## src/rtl/ps2_key_tracker.sv

```systemverilog
// PS/2 set-2 scan-code decoder and per-key held/edge/auto-repeat tracker.
// Sits between the PS/2 receiver and game logic; keys are selected by KEY_CODES.
module ps2_key_tracker #(
    parameter int unsigned            N_KEYS         = 4,
    parameter logic [9*N_KEYS-1:0]    KEY_CODES      = {9'h023, 9'h01C, 9'h01B, 9'h01D},
    parameter int unsigned            REPEAT_DELAY   = 20_000_000,
    parameter int unsigned            REPEAT_PERIOD  = 4_000_000,
    parameter int unsigned            PREFIX_TIMEOUT = 100_000,
    parameter int unsigned            CNT_W          = 25
) (
    input  logic              clk,
    input  logic              rst,
    input  logic [7:0]        rx_data,
    input  logic              rx_valid,
    input  logic              rx_err,
    input  logic              clr_all,
    output logic [N_KEYS-1:0] key_down,
    output logic [N_KEYS-1:0] key_press,
    output logic [N_KEYS-1:0] key_release,
    output logic [N_KEYS-1:0] key_repeat,
    output logic              any_down
);

    localparam logic [CNT_W-1:0] DLY_LAST = CNT_W'(REPEAT_DELAY - 1);
    localparam logic [CNT_W-1:0] PER_LAST = CNT_W'(REPEAT_PERIOD - 1);
    localparam logic [CNT_W-1:0] TO_LAST  = CNT_W'(PREFIX_TIMEOUT - 1);
    localparam bit               REP_EN   = (REPEAT_DELAY != 0);

    typedef enum logic [1:0] {IDLE, EXT, BRK, EXT_BRK} state_t;

    state_t             state, state_nx;
    logic [CNT_W-1:0]   tcnt;
    logic               is_junk;
    logic               ev_make, ev_brk;
    logic [8:0]         ev_code;
    logic [N_KEYS-1:0]  hit, down_nx, pressing, releasing;
    logic [CNT_W-1:0]   rep_cnt [N_KEYS];
    logic [N_KEYS-1:0]  rep_periodic;

    assign is_junk = rx_data inside {8'h00, 8'hAA, 8'hEE, 8'hFA, 8'hFC, 8'hFE, 8'hFF};

    always_ff @(posedge clk) begin
        if (rst) state <= IDLE;
        else     state <= state_nx;
    end

    always_comb begin
        state_nx = state;
        ev_make  = 1'b0;
        ev_brk   = 1'b0;
        ev_code  = {1'b0, rx_data};
        if (clr_all || rx_err) begin
            state_nx = IDLE;
        end else if (rx_valid) begin
            case (state)
                IDLE: begin
                    if (rx_data == 8'hE0)      state_nx = EXT;
                    else if (rx_data == 8'hF0) state_nx = BRK;
                    else                       ev_make  = !is_junk;
                end
                EXT: begin
                    if (rx_data == 8'hF0)      state_nx = EXT_BRK;
                    else if (rx_data == 8'hE0) state_nx = EXT;
                    else begin
                        ev_make  = 1'b1;
                        ev_code  = {1'b1, rx_data};
                        state_nx = IDLE;
                    end
                end
                BRK: begin
                    ev_brk   = 1'b1;
                    state_nx = IDLE;
                end
                EXT_BRK: begin
                    ev_brk   = 1'b1;
                    ev_code  = {1'b1, rx_data};
                    state_nx = IDLE;
                end
                default: state_nx = IDLE;
            endcase
        end else if (state != IDLE && tcnt == TO_LAST) begin
            state_nx = IDLE;
        end
    end

    // tcnt holds the number of cycles since the last accepted byte, so a prefix
    // taken at cycle T expires with the FSM back in IDLE at T+PREFIX_TIMEOUT.
    always_ff @(posedge clk) begin
        if (rst)                                   tcnt <= '0;
        else if (rx_valid && !clr_all && !rx_err)  tcnt <= CNT_W'(1);
        else if (state != IDLE)                    tcnt <= tcnt + CNT_W'(1);
    end

    always_comb begin
        for (int unsigned i = 0; i < N_KEYS; i++)
            hit[i] = (ev_code == KEY_CODES[9*i +: 9]);
    end

    always_comb begin
        down_nx = key_down;
        if (clr_all) begin
            down_nx = '0;
        end else begin
            if (ev_make) down_nx = down_nx | hit;
            if (ev_brk)  down_nx = down_nx & ~hit;
        end
    end

    assign pressing  = down_nx & ~key_down;
    assign releasing = key_down & ~down_nx;
    assign any_down  = |key_down;

    // Repeat runs only while a key is held across the edge, so neither the
    // press nor the release cycle can ever carry a repeat pulse.
    always_ff @(posedge clk) begin
        if (rst) begin
            key_down     <= '0;
            key_press    <= '0;
            key_release  <= '0;
            key_repeat   <= '0;
            rep_periodic <= '0;
            for (int unsigned i = 0; i < N_KEYS; i++) rep_cnt[i] <= '0;
        end else begin
            key_down    <= down_nx;
            key_press   <= pressing;
            key_release <= releasing;
            for (int unsigned i = 0; i < N_KEYS; i++) begin
                key_repeat[i] <= 1'b0;
                if (!REP_EN || !(key_down[i] && down_nx[i])) begin
                    rep_cnt[i]      <= '0;
                    rep_periodic[i] <= 1'b0;
                end else if (rep_cnt[i] == (rep_periodic[i] ? PER_LAST : DLY_LAST)) begin
                    key_repeat[i]   <= 1'b1;
                    rep_cnt[i]      <= '0;
                    rep_periodic[i] <= 1'b1;
                end else begin
                    rep_cnt[i] <= rep_cnt[i] + CNT_W'(1);
                end
            end
        end
    end

endmodule

```

## config.mk

```make
export PLATFORM = asap7
export DESIGN_NAME = ps2_key_tracker
export DESIGN_NICKNAME = d
export VERILOG_FILES = /design/src/rtl/ps2_key_tracker.sv
export SDC_FILE = /design/constraint.sdc
export NUM_CORES = 1
export LEC_CHECK = 0
export BUFFER_PORTS_ARGS = -buffer_cell BUFx4_ASAP7_75t_R
export CORE_ASPECT_RATIO = 0.75
export CORE_MARGIN = 1.5
export CORE_UTILIZATION = 50
export CORNER = TC
export DETAILED_ROUTE_END_ITERATION = 10
export HOLD_SLACK_MARGIN = 6.0
export PLACE_DENSITY = 0.68
export SYNTH_ARGS = -nofsm -noshare
export SYNTH_HDL_FRONTEND = slang
export SYNTH_SLANG_ARGS = --single-unit
```

## constraint.sdc

```tcl
# times in ps, capacitances in fF
create_clock -name clk -period 355 [get_ports clk]
set_input_delay 53.25 -clock clk [delete_from_list [all_inputs] [get_ports clk]]
set_output_delay 53.25 -clock clk [all_outputs]
set_load 2 [all_outputs]
```

# [Word-level counts from Yosys, hierarchy flattened]
# Memories as Yosys holds them, arrays and structs flattened.
# Cells that the tools add are included.
[totals] out_inout_bits=17 input_bits=13 register_bits=47 ramBits=100 elab_cells=177 n_memories=1
[memory_table] memory="rep_cnt" depth=4 width=25 read_ports=4 rd_clocked_by_memory_dff=0 write_ports=4 line_no="37" source="logic [CNT_W-1:0] rep_cnt [N_KEYS];"
[classes] bitwise_logic=23 add_sub_neg=5 mux=90 n_reduce_logical=26 n_eq_ne=21
[ops] cell="two-way mux 25 bit" count=16
[ops] cell="adder 25 x 1 -> 25 bit, second input constant" count=5
[ops] cell="== test 25 bit" count=4
[ops] cell="== test 8 bit, second input constant" count=8
[ops] cell="two-way mux 1 bit" count=58
[ops] cell="two-way mux 9 bit" count=4
[ops] cell="== test 9 x 5 -> 1 bit, second input constant" count=3
[ops] cell="== test 25 x 17 -> 1 bit, second input constant" count=1
[ops] cell="one-hot mux 9 bit (2 select lines)" count=1
[ops] cell="two-way mux 4 bit" count=4
[ops] cell="OR reduction 2 bit" count=7
[ops] cell="bitwise AND 4 bit" count=3
[ops] cell="NOT 4 bit" count=3
[ops] cell="bitwise OR 1 bit" count=12
[ops] cell="two-way mux 2 bit" count=5
[ops] cell="== test 9 x 6 -> 1 bit, second input constant" count=1
[ops] cell="logical NOT 8 bit" count=1
[ops] cell="logical AND 1 bit" count=7
[ops] cell="nonzero test 7 bit" count=1
[ops] cell="one-hot mux 2 bit (3 select lines)" count=1
[ops] cell="nonzero test 2 bit" count=3
[ops] cell="== test 2 bit, second input constant" count=2
[ops] cell="!= test 4 bit, second input constant" count=1
[ops] cell="NOT 1 bit" count=4
[ops] cell="other kinds (8)" count=10

# [Longest topological paths before layout]
# Gate-level depths: netlist of run 1.
[logic_depth] ltp_word=20 ltp_mapped=7 mapped_depth_nobuf=5

# [Worst setup path before layout of run 1]
# OpenSTA, ideal clock, no wires.
[synth_path] path_type="reg2reg" start="memory rep_cnt[2][0]" end="memory rep_cnt[2][20]" synth_period_minus_slack_ps=326.5 required_ps=337.7 stages_incl_launch_ff=8 arrival_ps=309.2 setup_slack_ps=28.5 path_cell_list="DFFHQNx1 > OR4x1 > OR5x1 > BUFx2 > OR3x1 > BUFx3 > XOR2x2 > AND2x2"
[synth_rtl] item="start: declaration" line_no="37"

==> run metrics, run 1 <==
leading area contributor after synthesis=DFFHQNx1; ANT nets after route=0; worst path bufs/invs=2; worst slack, placed=between 30 and 40 ps; YS warnings=1; clock-pin slew on the worst setup and hold paths=approximately 15 ps; Max Freq=3.07 GHz; unrepaired setup endpoints after global routing=no; Filler Cells Inserted=approximately 960; Die ar.=294 um2; TritonCTS clock tree=done; # IOs=30; CP peak stage delay=approximately 68 ps; Synth top area share=a little over two fifths; vias per cell=~7.5; final worst setup slack=~29 ps; Worst Skew=between 5 and 6 ps; headroom to the max-slew limit=between 60% and 70%; Simple-Gate Fraction of Synth Area=between 30% and 40%; die width=around 19 um; H-tree Lvls=4; Fin. Hold Viols=0; synth top area cells=DFFHQNx1 (43%), AND3x1 (8.3%), NAND2x1 (6.3%), OR3x1 (5.0%), OR4x1 (4.3%); adder and majority gate portion of the synthesized area=0%; Residual DRC=0; Power Density=between 9000 and 10000 nW/um2; register area share after synthesis=43.0%; Post CTS Setup Buffer Count=0; leakage power figure=~100 nW; Total Power=about 1 mW; Hold Slack=approximately 16 ps; core area=193 um2; Synth Cell Area=99.7 um2; Syn-to-layout area delta=11.0%; final instance area=between 100 and 150 um2; Gate Count Post-Synth=750; gr ovfl total=0; CP endpoint kind=flop; Worst path top cell family by delay=simple AND/OR/NAND/NOR gates; Max Root-Sink Buffers=2; DIE HEIGHT=between 15 and 20 um; setup violators final=0; site row count=44; post-synthesis compound-gate area fraction=under 10%; WS Path Type=reg -> reg; main combinational cell family by area after synthesis=simple AND/OR/NAND/NOR gates; maximum vdd drop=around 5100 uV; Net Count, Synth=around 760; CP Cell Sequence=OR4x1, BUFx3, OR2x2, OR5x1, AND4x1, BUFx3, OA211x2; Slew @ Worst Pin=108 ps; Inserted Diodes=0; Worst EP required=approximately 430 ps; crit path launch type=flop; Critical-path top delay cell=DFFHQNx1; final net count=about 810; Max FO, Critical Path=23; Routability Congestion=roughly 0.55; via count=6690; Setup TNS Final=0 ps; router iterations before antenna repair=4; Worst Hold Class=in -> reg; Worst EP arrival=404 ps; layout cell share with drive strength beyond 1=about a quarter; CTS sink count=around 150; largest net degree at the start of global routing=26; Starting Density=about half; Yosys cell types=29; crit share post-route=91.9%; Clock Tree Root=BUFx4; Final Routed Wirelength=roughly 1.7 mm; XOR/XNOR Fraction of Synth Area=roughly 4.0%; CP dominant cell by count=BUFx3; WL/cell=roughly 1.9 um; Port Buffer Count=29; post-DP HPWL=approximately 1.3 mm; Worst-Skew Late Latency=85 ps; Mean Syn Cell Area=roughly 0.13 um2; global-route wire length before repair=approximately 2.9 mm; first-iteration detailed-routing DRC count=~250; status=finished clean; vias in the first global route=between 6000 and 7000; max_cap viols=0; Min Clock Period, post-route=between 300 and 400 ps; total CTS buffers=17; dpl cell area=around 100 um2; Max Slew Vio Count=0; Total Routing Usage GR=7.29%; FF+latch count, synth=147
-- layer usage --
layer	wire length, um	track usage [%]	up-vias
M5	35	2.09	0
M2	746	17.9	3606
M3	788	13.1	287
M7	0	0	-
M4	138	2.64	46
M6	0	0	0
M1	-	-	2751
-- power by group --
part | total (mW) | leakage, nW | switching [mW] | internal [mW]
Clock | 0.501 | 8.25 | 0.190 | 0.311
Sequential | 0.493 | 32.1 | 0.000146 | 0.493
Combinational | 0.0178 | 64.4 | 0.0105 | 0.00725
Total | 1.01 | 105 | 0.200 | 0.811
-- sequential cells by signal, indices dropped and copies added, names as in the netlist --
register,cells
key_repeat,4
key_release,4
key_down,4
rep_periodic,4
tcnt,25
state,2
key_press,4
rep_cnt,100
-- final timing paths --
kind	startpoint	cells past startpoint	slack [ps]	to
max reg2reg	rep_cnt[2][0]$_SDFF_PN0_	7	29	rep_cnt[2][21]$_SDFF_PN0_
min	clr_all	3	16	key_down[0]$_SDFF_PP0_
min reg2reg	rep_periodic[0]$_SDFFE_PP0P_	1	58	rep_periodic[0]$_SDFFE_PP0P_
max	rep_cnt[2][0]$_SDFF_PN0_	7	29	rep_cnt[2][21]$_SDFF_PN0_
-- cell usage in the layout, fill, tap and decap left out, types with 4 or more instances in the layout --
cell type and count:
OR3x1 57, INVx1 51, AO21x1 9, BUFx3 18, AND3x1 94, BUFx4 30
OA21x2 5, OR4x1 42, OAI21x1 36, NOR2x1 23, XOR2x2 19, XNOR2x2 6
AOI21x1 5, OR2x2 37, DFFHQNx1 147, NAND2x1 72, OA211x2 13, OR5x1 15
BUFx2 4, AND2x2 31, AND5x1 8, BUFx10 19, AND4x1 39
-- repair_timing --
action / in CTS / in global routing
hold endpoints to repair: 2 / 0
hold buffers: 3 / 0
gates resized for setup: 0 / 0
-- final cells by class --
type | instances | area [um2] | share of cell area, %
Clock buffer | 26 | 5.28 | 4.77
Clock inverter | 4 | 0.335 | 0.303
Inverter | 51 | 2.23 | 2.02
Multi-Input combinational cell | 524 | 52.4 | 47.4
Sequential cell | 147 | 42.9 | 38.8
Tap cell | 88 | 2.57 | 2.32
Timing Repair Buffer | 51 | 4.90 | 4.43
-- Yosys cell counts (all sizes together) --
cell type / n
DFFHQN: 147
AND3: 94
NAND2: 72
OR3: 57
INV: 51
OR4: 42
AND4: 39
OR2: 37
OAI21: 36
AND2: 31
BUF: 28
NOR2: 23
XOR2: 19
OR5: 15
OA211: 13
AO21: 9
AND5: 8
XNOR2: 6
AOI21: 5
OA21: 5
AOI211: 3
AO211: 2
NAND3: 2
NOR3: 2
OA31: 2
AO32: 1
AOI221: 1
-- per-stage QoR --
stage	cells	utilization [%]
floorplan	750	-
global placement	858	54.3
detailed placement	858	54.3
CTS	891	57.3
global route	891	57.3
finish	891	57.3
-- cell families (layout without fill, tap and decap cells) --
group                  count (synthesis)  count (layout)
flip-flops                           147             147
AND/OR/NAND/NOR                      422             422
XOR/XNOR                              25              25
AO/OA/AOI/OAI                         77              77
buffers and inverters                 79             132
-- tightest hold or removal path: cells and delay by family --
kind,cells,cell delay (ps)
compound gates,2,32
buf+inv,1,26
(Power assumes the default switching activity.)
==> run 2: changes to the inputs <==
--- a/config.mk
+++ b/config.mk
@@ -13,6 +13,7 @@
 export DETAILED_ROUTE_END_ITERATION = 10
 export HOLD_SLACK_MARGIN = 6.0
 export PLACE_DENSITY = 0.68
+export RECOVER_POWER = 100
 export SYNTH_ARGS = -nofsm -noshare
 export SYNTH_HDL_FRONTEND = slang
 export SYNTH_SLANG_ARGS = --single-unit
==> run metrics, run 2 (synthesis results as in run 1) <==
die width=19.3 um (unchanged); crit share post-route=92.9% (was 91.9%); Max Slew Vio Count=0 (unchanged); Starting Density=51.6% (unchanged); vias per cell=7.54 (was 7.51); Worst Reg2Reg Path Length in Cells=7 (unchanged); hold path start=clr_all (unchanged); Syn-to-layout area delta=10.8% (was 11.0%); Total Routing Usage GR=7.29% (unchanged); Setup TNS Final=0 ps (unchanged); # IOs=30 (unchanged); Power Density=9150 nW/um2 (about the same); gr ovfl total=0 (unchanged); H-tree Lvls=4 (unchanged); Post CTS Setup Buffer Count=0 (unchanged); Port Buffer Count=29 (unchanged); Finished Core Util=57.2% (was 57.3%); Max Root-Sink Buffers=2 (unchanged); GR Util M2=17.9% (unchanged); crit path launch type=flop (unchanged); max_cap viols=0 (unchanged); post-DP HPWL=1.25 mm (unchanged); commonest cells after routing, fill and taps aside=DFFHQNx1 (147), AND3x1 (94), NAND2x1 (72) (unchanged); DIE HEIGHT=15.2 um (unchanged); WS Path Type=reg -> reg (unchanged); Largest Register=rep_cnt (unchanged); Final Routed Wirelength=1.71 mm (about the same); global-route wire length before repair=2.86 mm (unchanged); unrepaired setup endpoints after global routing=no (unchanged); Fin. Hold Viols=0 (unchanged); reg2reg end=rep_cnt[2][21]$_SDFF_PN0_ (unchanged); headroom to the max-slew limit=66.6% (was 66.2%); Worst-Skew Late Latency=85 ps (about the same); Total Power=1.01 mW (about the same); Largest register FFs=100 (unchanged); Routability Congestion=0.546 (unchanged); Min Clock Period, post-route=330 ps (was 326 ps); via count=6718 (was 6690); setup violators final=0 (unchanged); clock-pin slew on the worst setup and hold paths=15 ps (about the same); Max FO, Critical Path=23 (unchanged); endpoint of the worst hold path=key_down[0]$_SDFF_PP0_ (unchanged); top flop regs=rep_cnt: 100 flops, tcnt: 25 flops (unchanged); Worst Skew=5.75 ps (was 5.33 ps); maximum vdd drop=5090 uV (was 5100 uV); CP endpoint kind=flop (unchanged); CTS sink count=147 (unchanged); final net count=805 (unchanged); Slew @ Worst Pin=107 ps (was 108 ps); Worst EP arrival=408 ps (was 404 ps); Max Freq=3.03 GHz (was 3.07 GHz); vias in the first global route=6217 (unchanged); first-iteration detailed-routing DRC count=233 (was 248); Worst Hold Class=in -> reg (unchanged); Residual DRC=0 (unchanged); site row count=44 (unchanged); status=finished clean (unchanged); most common cell after layout, fill and taps aside=DFFHQNx1 (unchanged); core area=193 um2 (unchanged); Clock Tree Root=BUFx4 (unchanged); router iterations before antenna repair=4 (unchanged); FF-to-FF setup slack=25 ps (was 29 ps); layout cell share with drive strength beyond 1=24.4% (unchanged); TritonCTS clock tree=done (unchanged); R2R Path Start=rep_cnt[2][0]$_SDFF_PN0_ (unchanged); Die ar.=294 um2 (unchanged); M4 GRT Util=2.64% (unchanged); hold path depth=3 (unchanged); Worst EP required=433 ps (was 432 ps); Inserted Diodes=0 (unchanged); ANT nets after route=0 (unchanged); GRT M3 Usage=13.1% (unchanged); WL/cell=1.92 um (about the same); GRT busiest layer=M2 (unchanged); largest net degree at the start of global routing=26 (unchanged); leakage power figure=104 nW (was 105 nW); total CTS buffers=17 (unchanged)
[run 2: changes by cell type in the layout (fill, tap and decap cells not counted)]
cell / before / now
BUFx2: 4 / 13
BUFx3: 18 / 9
[run 2: power breakdown]
part	leakage, nW	internal [mW]	switching, mW
Combinational	63.8	0.00725	0.0105
Clock	8.25	0.311	0.189
Sequential	32.1	0.493	0.000149
Total	104	0.811	0.200
[run 2: area by class of cell]
cell class	instances	area (um2)
Clock buffer	26	5.28
Clock inverter	4	0.335
Fill cell	964	82.6
Inverter	51	2.23
Multi-Input combinational cell	524	52.4
Sequential cell	147	42.9
Tap cell	88	2.57
Timing Repair Buffer	51	4.77
[run 2: worst max-delay path by stage]
stage          slack [ps]  cells past startpoint                     start                        end
3_5_place_dp           31                      6  rep_cnt[0][9]$_SDFF_PN0_  rep_cnt[0][22]$_SDFF_PN0_
4_1_cts                33                      7  rep_cnt[2][0]$_SDFF_PN0_  rep_cnt[2][21]$_SDFF_PN0_
6_report               25                      7  rep_cnt[2][0]$_SDFF_PN0_  rep_cnt[2][21]$_SDFF_PN0_
3_3_place_gp           37                      6  rep_cnt[0][9]$_SDFF_PN0_  rep_cnt[0][23]$_SDFF_PN0_
5_1_grt                15                      6  rep_cnt[1][0]$_SDFF_PN0_   rep_cnt[1][4]$_SDFF_PN0_
2_1_floorplan          29                      7  rep_cnt[2][0]$_SDFF_PN0_  rep_cnt[2][20]$_SDFF_PN0_
[run 2: per-stage QoR]
stage | hold WS (ps) | instance area (um2) | setup WS, ps | cells
2_1_floorplan | 48.0 | 99.7 | 28.5 | 750
3_3_place_gp | 57.6 | 105 | 36.9 | 858
6_report | 15.9 | 110 | 25.1 | 891
4_1_cts | 14.8 | 111 | 32.5 | 891
5_1_grt | 13.4 | 110 | 15.4 | 891
3_5_place_dp | 58.0 | 105 | 31.3 | 858
[run 2: critical path: stages, from the launching register on]
cell	delay (ps)
DFFHQNx1	68
OR4x1	48
BUFx2	30
OR2x2	31
OR5x1	39
AND4x1	20
BUFx3	31
OA211x2	50
[run 2: routing by layer]
metal,wire length (um),vias to the layer above
M2,746,3652
M3,797,269
M5,38,2
M4,129,44
M6,0,0
M7,0,-
M1,-,2751
[run 2: timing repair]
item                                    in CTS  in global routing
endpoints found under the hold margin        2                  0
resized for setup                            0                  0
hold buffers                                 3                  0
endpoints found under the setup margin       0                  0
